$ cat config.mk
export PLATFORM = asap7
export DESIGN_NAME = stepgen_nch
export DESIGN_NICKNAME = d
export VERILOG_FILES = /design/src/rtl/stepgen_pkg.sv /design/src/rtl/stepgen_channel.sv /design/src/rtl/stepgen_nch.sv
export SDC_FILE = /design/constraint.sdc
export NUM_CORES = 2
export LEC_CHECK = 0
export BUFFER_PORTS_ARGS = -buffer_cell BUFx4_ASAP7_75t_R
export CORE_AREA = 1.5 1.5 66.9 41
export CORNER = TC
export CTS_CLUSTER_SIZE = 40
export DETAILED_ROUTE_END_ITERATION = 8
export DIE_AREA = 0 0 68.4 42.5
export PLACE_DENSITY_LB_ADDON = 0.2
export SLEW_MARGIN = 20
export SYNTH_ARGS = -nofsm -noshare
export SYNTH_HDL_FRONTEND = slang
export SYNTH_HIERARCHICAL = 1
export SYNTH_MINIMUM_KEEP_SIZE = 0
export SYNTH_SLANG_ARGS = --single-unit
$ cat constraint.sdc
# times in ps, capacitances in fF
create_clock -name clk -period 1160 [get_ports clk]
set_clock_uncertainty 15 [all_clocks]
set_input_delay 58 -clock clk [delete_from_list [all_inputs] [get_ports clk]]
set_output_delay 58 -clock clk [all_outputs]
set_load 1 [all_outputs]
$ cat src/rtl/stepgen_pkg.sv
// Shared types and defaults for the multi-channel step/dir pulse generator.
package stepgen_pkg;

    localparam int FREQ_W               = 32;
    localparam int PULSE_CYCLES_DEF     = 64;
    localparam int DIR_SETUP_CYCLES_DEF = 32;

    typedef enum logic [1:0] {
        ST_IDLE  = 2'd0,
        ST_SETUP = 2'd1,
        ST_HIGH  = 2'd2,
        ST_LOW   = 2'd3
    } step_state_t;

    // Unsigned magnitude of a two's-complement word; the most negative value maps to 2^(W-1).
    function automatic logic [FREQ_W-1:0] freq_mag(input logic [FREQ_W-1:0] f);
        return f[FREQ_W-1] ? (~f + 1'b1) : f;
    endfunction

    function automatic int max_int(input int a, input int b);
        return (a > b) ? a : b;
    endfunction

endpackage

$ cat src/rtl/stepgen_channel.sv
// One step/dir channel: phase accumulator, pending-request latch, pulse FSM and position counter.
module stepgen_channel
    import stepgen_pkg::*;
#(
    parameter int PULSE_CYCLES     = PULSE_CYCLES_DEF,
    parameter int DIR_SETUP_CYCLES = DIR_SETUP_CYCLES_DEF
) (
    input  logic              clk,
    input  logic              srst,
    input  logic [FREQ_W-1:0] freq_cmd,
    input  logic              run,
    input  logic              overrun_clr,
    output logic              stp,
    output logic              dir,
    output logic [FREQ_W-1:0] feedback,
    output logic              overrun
);

    localparam int CNT_W = $clog2(max_int(PULSE_CYCLES, DIR_SETUP_CYCLES) + 1);
    localparam logic [CNT_W-1:0] PULSE_LAST = CNT_W'(PULSE_CYCLES - 1);
    localparam logic [CNT_W-1:0] SETUP_LAST = CNT_W'(DIR_SETUP_CYCLES - 1);

    step_state_t       state_reg, state_next;
    logic [CNT_W-1:0]  cnt_reg, cnt_next;
    logic [FREQ_W-1:0] acc_reg, acc_next;
    logic              carry_reg, carry_next;
    logic              carry_dir_reg, carry_dir_next;
    logic              pending_reg, pending_next;
    logic              pend_dir_reg, pend_dir_next;
    logic              dir_reg, dir_next;
    logic              stp_reg;
    logic [FREQ_W-1:0] feedback_reg, feedback_next;
    logic              overrun_reg, overrun_next;

    logic [FREQ_W:0]   sum;
    logic [FREQ_W-1:0] feedback_step;
    logic              req;
    logic              consume;

    assign sum           = {1'b0, acc_reg} + {1'b0, freq_mag(freq_cmd)};
    assign feedback_step = dir_reg ? (feedback_reg - 1'b1) : (feedback_reg + 1'b1);
    // The carry is registered alongside acc, so a request is seen one edge after the wrap.
    assign req           = carry_reg & run;

    always_comb begin
        state_next    = state_reg;
        cnt_next      = cnt_reg;
        dir_next      = dir_reg;
        feedback_next = feedback_reg;
        consume       = 1'b0;
        case (state_reg)
            ST_IDLE: begin
                // Requests left over when run drops are discarded, never started.
                if (pending_reg && run) begin
                    consume  = 1'b1;
                    cnt_next = '0;
                    if (pend_dir_reg == dir_reg) begin
                        state_next    = ST_HIGH;
                        feedback_next = feedback_step;
                    end else begin
                        state_next = ST_SETUP;
                        dir_next   = pend_dir_reg;
                    end
                end
            end
            ST_SETUP: begin
                if (cnt_reg == SETUP_LAST) begin
                    state_next    = ST_HIGH;
                    cnt_next      = '0;
                    feedback_next = feedback_step;
                end else begin
                    cnt_next = cnt_reg + 1'b1;
                end
            end
            ST_HIGH: begin
                if (cnt_reg == PULSE_LAST) begin
                    state_next = ST_LOW;
                    cnt_next   = '0;
                end else begin
                    cnt_next = cnt_reg + 1'b1;
                end
            end
            ST_LOW: begin
                if (cnt_reg == PULSE_LAST) begin
                    state_next = ST_IDLE;
                    cnt_next   = '0;
                end else begin
                    cnt_next = cnt_reg + 1'b1;
                end
            end
            default: begin
                state_next = ST_IDLE;
                cnt_next   = '0;
            end
        endcase
    end

    always_comb begin
        pending_next   = pending_reg;
        pend_dir_next  = pend_dir_reg;
        overrun_next   = overrun_reg;
        acc_next       = '0;
        carry_next     = 1'b0;
        carry_dir_next = carry_dir_reg;
        if (!run) begin
            pending_next = 1'b0;
        end else if (req) begin
            pending_next  = 1'b1;
            pend_dir_next = carry_dir_reg;
        end else if (consume) begin
            pending_next = 1'b0;
        end
        if (req && pending_reg && !consume) begin
            overrun_next = 1'b1;
        end else if (overrun_clr) begin
            overrun_next = 1'b0;
        end
        if (run) begin
            acc_next       = sum[FREQ_W-1:0];
            carry_next     = sum[FREQ_W];
            carry_dir_next = freq_cmd[FREQ_W-1];
        end
    end

    always_ff @(posedge clk) begin
        if (srst) begin
            state_reg     <= ST_IDLE;
            cnt_reg       <= '0;
            acc_reg       <= '0;
            carry_reg     <= 1'b0;
            carry_dir_reg <= 1'b0;
            pending_reg   <= 1'b0;
            pend_dir_reg  <= 1'b0;
            dir_reg       <= 1'b0;
            stp_reg       <= 1'b0;
            feedback_reg  <= '0;
            overrun_reg   <= 1'b0;
        end else begin
            state_reg     <= state_next;
            cnt_reg       <= cnt_next;
            acc_reg       <= acc_next;
            carry_reg     <= carry_next;
            carry_dir_reg <= carry_dir_next;
            pending_reg   <= pending_next;
            pend_dir_reg  <= pend_dir_next;
            dir_reg       <= dir_next;
            stp_reg       <= (state_next == ST_HIGH);
            feedback_reg  <= feedback_next;
            overrun_reg   <= overrun_next;
        end
    end

    assign stp      = stp_reg;
    assign dir      = dir_reg;
    assign feedback = feedback_reg;
    assign overrun  = overrun_reg;

endmodule

$ cat src/rtl/stepgen_nch.sv
// Multi-channel step/dir generator: NUM_CH independent channels sharing fault, overrun clear and ena.
module stepgen_nch
    import stepgen_pkg::*;
#(
    parameter int NUM_CH           = 5,
    parameter int PULSE_CYCLES     = PULSE_CYCLES_DEF,
    parameter int DIR_SETUP_CYCLES = DIR_SETUP_CYCLES_DEF
) (
    input  logic                     clk,
    input  logic                     rst,
    input  logic [FREQ_W*NUM_CH-1:0] freq_cmd,
    input  logic [NUM_CH-1:0]        enable,
    input  logic                     error,
    input  logic                     overrun_clr,
    output logic [NUM_CH-1:0]        stp,
    output logic [NUM_CH-1:0]        dir,
    output logic [FREQ_W*NUM_CH-1:0] feedback,
    output logic [NUM_CH-1:0]        overrun,
    output logic                     ena
);

    logic ena_reg;

    always_ff @(posedge clk) begin
        if (rst) begin
            ena_reg <= 1'b0;
        end else begin
            ena_reg <= (|enable) & ~error;
        end
    end

    assign ena = ena_reg;

    generate
        for (genvar gi = 0; gi < NUM_CH; gi++) begin : gen_ch
            logic run;
            assign run = enable[gi] & ~error;

            stepgen_channel #(
                .PULSE_CYCLES    (PULSE_CYCLES),
                .DIR_SETUP_CYCLES(DIR_SETUP_CYCLES)
            ) u_ch (
                .clk        (clk),
                .srst       (rst),
                .freq_cmd   (freq_cmd[gi*FREQ_W +: FREQ_W]),
                .run        (run),
                .overrun_clr(overrun_clr),
                .stp        (stp[gi]),
                .dir        (dir[gi]),
                .feedback   (feedback[gi*FREQ_W +: FREQ_W]),
                .overrun    (overrun[gi])
            );
        end
    endgenerate

endmodule

# [After elaboration in Yosys (flattened, before gate mapping)]
# Index checks and enable logic that the tools add are counted.
[word_totals] register_bits=401 output_inout_bits=176 wordCells=330
[op_classes] add_sub_neg=25 eq_ne=50 mux=106 bitwise=27 reduce_logical=66
[ops] operator="$mux W32" n=25
[ops] operator="$add A32 B1 Y32 const B" n=10
[ops] operator="$pmux W32 S2" n=5
[ops] operator="$add A32 B32 Y33" n=5
[ops] operator="$not A32 Y32" n=5
[ops] operator="$sub A32 B1 Y32 const B" n=5
[ops] operator="$mux W7" n=15
[ops] operator="$pmux W7 S3" n=5
[ops] operator="$mux W2" n=25
[ops] operator="$pmux W2 S4" n=5
[ops] operator="$add A7 B1 Y7 const B" n=5
[ops] operator="$eq A7 B5 Y1 const B" n=5
[ops] operator="$eq A7 B6 Y1 const B" n=5
[ops] operator="$eq A2 B2 Y1 const B" n=15
[ops] operator="$ne A2 B1 Y1 const B" n=15
[ops] operator="$reduce_bool A2 Y1" n=15
[ops] operator="$mux W1" n=26
[ops] operator="$reduce_and A4 Y1" n=5
[ops] operator="$reduce_or A2 Y1" n=10
[ops] operator="$logic_and A1 B1 Y1" n=15
[ops] operator="$reduce_and A3 Y1" n=5
[ops] operator="$and A1 B1 Y1" n=11
[ops] operator="$not A1 Y1" n=11
[ops] operator="$eq A2 B1 Y1 const B" n=5
[ops] operator="other kinds (5)" n=21

# [Logic depth before layout (Yosys ltp)]
[logic_depth] depth_word=8 ltp_mapped=16 ltp_nobuf=13

# [Hierarchy]
# Netlist, hierarchy kept.
[modules_own_cells] mod="stepgen_channel (gen_ch[0].u_ch ...)" instances=4 cells_per_inst=1106 area_each_um2=130.010 seq_area_each_um2=23.328
[modules_own_cells] mod="stepgen_channel (gen_ch[4].u_ch)" instances=1 cells_per_inst=971 area_each_um2=116.771 seq_area_each_um2=23.328
[modules_own_cells] mod="stepgen_nch" instances=1 cells_per_inst=11 area_each_um2=1.079 seq_area_each_um2=0.292

# [Worst setup path before layout]
# OpenSTA, ideal clock, no wires.
[synth_path] path_kind="register to register" startpoint="reg gen_ch[4].u_ch.dir_reg" endpoint="reg gen_ch[4].u_ch.feedback_reg[30]" t_arrival_ps=547.9 slack_ps=579.9 stages_incl_launch_ff=17 path_buffers=3 period_less_slack_ps=580.1 cell_sequence="DFFHQNx1 INVx1 BUFx2 BUFx2 BUFx2 FAx1 OR4x1 AO21x1 AO222x2 AO221x1 AND2x2 OA21x2 AO221x1 AND4x1 OA21x2 XNOR2x2 AND2x2"
[synth_between] elab_chain_len=4 elab_cells_between_ends=8 classes_between="2 x eq/ne; 5 x mux; 1 x reduce/logical"
[synth_lines] item="from (decl)" line="stepgen_channel.sv:30" source="logic dir_reg, dir_next;"
[synth_lines] item="from (signal assigned)" line="stepgen_channel.sv:146" source="dir_reg <= dir_next;"
[synth_lines] item="$mux W32" line="stepgen_channel.sv:41" source="assign feedback_step = dir_reg ? (feedback_reg - 1'b1) : (feedback_reg + 1'b1);"
[synth_lines] item="$mux W32" line="stepgen_channel.sv:57" source="if (pend_dir_reg == dir_reg) begin"
[synth_lines] item="$mux W32" line="stepgen_channel.sv:54" source="if (pending_reg && run) begin"
[synth_lines] item="$pmux W32 S2" line="stepgen_channel.sv:51" source="case (state_reg)"
[synth_lines] item="to (signal assigned)" line="stepgen_channel.sv:148" source="feedback_reg <= feedback_next;"
[synth_lines] item="to (decl)" line="stepgen_channel.sv:32" source="logic [FREQ_W-1:0] feedback_reg, feedback_next;"
# Parallel ways exist; a longest one is shown, timed or not. The select of a mux whose other input is x is not followed.
# A chain may end at the register's enable or synchronous reset.

# [Worst setup path in the final report]
[layout_path] startpoint="reg gen_ch[2].u_ch.dir_reg" endpoint="reg gen_ch[2].u_ch.feedback_reg[31]"
[layout_between] elab_chain_len=4 elab_cells_between_ends=8 classes_between="2 x eq/ne; 5 x mux; 1 x reduce/logical"
[layout_lines] item="from (decl)" line="stepgen_channel.sv:30"
[layout_lines] item="from (signal assigned)" line="stepgen_channel.sv:146"
[layout_lines] item="$mux W32" line="stepgen_channel.sv:41"
[layout_lines] item="$mux W32" line="stepgen_channel.sv:57"
[layout_lines] item="$mux W32" line="stepgen_channel.sv:54"
[layout_lines] item="$pmux W32 S2" line="stepgen_channel.sv:51"
[layout_lines] item="to (signal assigned)" line="stepgen_channel.sv:148"
[layout_lines] item="to (decl)" line="stepgen_channel.sv:32"
# Parallel ways exist; a longest one is shown, timed or not. The select of a mux whose other input is x is not followed.

==> flow_summary.toml <==
[setup_path]
worstPathRequired_ps = 1228
r2r-start = "gen_ch[2].u_ch/dir"
crit_type = "reg2reg"
crit_family = "simple AND/OR/NAND/NOR gates"
setup.worst_path.end_class = "register"
slowest_delay_ps = 64
crit_path_max_fanout = 48
path_common_cell = "BUFx3"
cp-start-kind = "register"
worst_path_max_delay_cell = "BUFx3"
cp.arrival_ps = 663
cp-startpoint = "gen_ch[2].u_ch/dir"
crit_buf_inv = 3
crit_chain = "BUFx3 -> INVx1 -> BUFx3 -> OR4x1 -> OR2x2 -> AO221x1 -> OA22x2 -> OR5x1 -> OR3x1 -> AO21x1 -> XNOR2x2 -> AND2x2"

[clocking]
path_clk_slew_ps = 18
cts_setup_buffers = 0
clock_path_buffers = 3
cts_buffers = 28
htree_levels = 1
cts.sinks = 401
cts_root_buf = "BUFx16f"
cts_tree = "built"
clkLatencyLatePin_ps = 97

[synth]
synth_area_leaders = "DFFHQNx1, XNOR2x2, AND2x2"
yosysUniqueCellTypes = 46
synth_top_area_cell = "DFFHQNx1"
synth_common_cells = "INVx1, XNOR2x2, AND2x2"
ys_seq_area_share_pct = 18.3
yosys.area_share.xor_xnor_pct = 14.1
yosys_warnings = 37
synth_comb_area_leader = "simple AND/OR/NAND/NOR gates"
synth_compound_area_share_pct = 24.0
post-synth-top-count-cell = "INVx1"
synth.net_count = 5585
synth_fa_ha_area_share_pct = 2.13
synthSimpleGateAreaFrac_pct = 34.1
syn_avg_cell_area_sq_um = 0.118
synth_ff_type = "DFFHQNx1"
synth_area_sq_um = 638
syn_inst = 5406
synth_top_area_share_pct = 18.3
synth-seq-cells = 401
ys_async_sr_fraction_pct = 0

[layout]
drive_above_1_share_pct = 41.6
n_fill_cell = 11200
area_delta_synth_final_pct = 6.56
num_antenna_cells = 0
final_area_sq_um = 680
final_nets = 5659

[sta]
tightest_slew_ps = 194
fin_crit_sh_pct = 51.3
slew_headroom_pct = 39.5
rsz0062_at_grt = "false"
hold_viol_final = 0
setup_viol = 0
max_freq_mhz = 1680
final.setup.tns_ps = 0
fin_ws_ps = 565
period_needed_ps = 595
maxSlewViolCount = 0
hold-worst-slack_ps = 22.9

[placed_design]
io_buffer_count = 344
hpwl_mm = 14.8
gp_congestion = 0.579
place_ws_ps = 500
dpl_cell_area_sq_um = 661

[run_status]
status = "finished clean"

[global_route]
overflow = 0
grt_pass1_wl_mm = 27.2
grt_max_degree = 64
grt_use_total_pct = 7.39
grt_pass1_vias = 43800

[worst_hold_path]
hold_path.class = "in2reg"
min_from = "enable[4]"

[routing]
drt_iter0_markers = 1123
detail-route-antenna-nets = 0
drc = 0
drt_wl_total_mm = 18.9
first_pass_iters = 4
wire_per_inst_um = 3.18
via_per_inst = 8.69
vias = 51600

[flow_run]
maxCapViolations = 0

[power_and_ir_drop]
p_leak_uw = 0.663
p_per_area_nw_per_um2 = 1890
ir_drop_v = 0.00165

[floorplan]
num_rows = 145
dieWidth_um = 68.4
fp.dieH_um = 42.5
initial_core_util_pct = 24.9
core_area_sq_um = 2560
fp.dieArea_sq_um = 2910
num_io_pins = 345
## cell families after synthesis
family,count (synthesis)
and+or+nand+nor,2303
AOI/OAI and AO/OA,1233
buffers and inverters,812
xor gates and xnor gates,559
DFF,401
adders and majority gates,98
## per-layer routing
metal  global-route usage, %  routed length [um]
M2                      20.9                9310
M5                      1.09                 485
M3                      11.8                7310
M7                         0                   0
M6                         0                   0
M4                      2.57                1760
## layout by cell type (no fill, tap or decap), types with 41 or more instances in the layout
cell type / count
OA21x2: 332
DFFHQNx1: 396
MAJx2: 88
OA211x2: 97
XNOR2x2: 449
OA31x2: 94
AND3x1: 293
OA22x2: 41
NOR2x1: 202
AO21x1: 270
NAND2x1: 216
BUFx4: 344
AOI21x1: 85
AND4x1: 162
AND5x1: 74
OAI21x1: 126
OR5x1: 112
OR3x1: 301
AOI211x1: 47
INVx1: 466
OR2x2: 157
OR4x1: 305
AND2x2: 426
XOR2x2: 97
## worst reg2reg max path, delay by kind of cell, from the launching register on
family                    cells  stage delay [ps]
buffers and inverters         3              165
DFF                           1               55
xor gates and xnor gates      1               30
AOI/OAI and AO/OA             3              103
and+or+nand+nor               5              214
## metrics by stage
step / utilization [%] / total power [uW] / cells
after floorplan: - / 753 / 5406
after global placement: 25.8 / 810 / 5862
after detailed placement: 25.8 / 810 / 5862
after CTS: 26.6 / 1300 / 5936
after global routing: 26.6 / 1330 / 5938
final: 26.6 / 1280 / 5938
## worst paths after layout
check | cells after the start | slack, ps | to
worst min register to register | 2 | 49 | gen_ch[4].u_ch/pend_dir_reg
worst max register to register | 12 | 565 | gen_ch[2].u_ch/feedback[31]
worst min-delay path | 5 | 23 | gen_ch[4].u_ch/pend_dir_reg
worst max-delay path | 12 | 565 | gen_ch[2].u_ch/feedback[31]
## power by group
group          switching, uW  leakage (uW)  internal (uW)
combinational            185         0.548            180
sequential              11.2        0.0884            422
clock                    185        0.0258            300
total                    381         0.663            902
## area by class of cell
class                           instances  area, sq um  share of cell area, %
Inverter                              468         20.5                   3.02
Multi-Input combinational cell       4193          474                   69.8
Clock inverter                         12         1.43                  0.210
Clock buffer                           39         15.2                   2.23
Timing Repair Buffer                  388         38.7                   5.70
Sequential cell                       401          117                   17.2
Tap cell                              437         12.7                   1.87
## repair_timing
item | CTS | global route
endpoints found under the hold margin | 24 | 0
hold buffers | 23 | 0
resized for setup | 0 | 0
No activity file was read; power rests on OpenSTA's default activity.
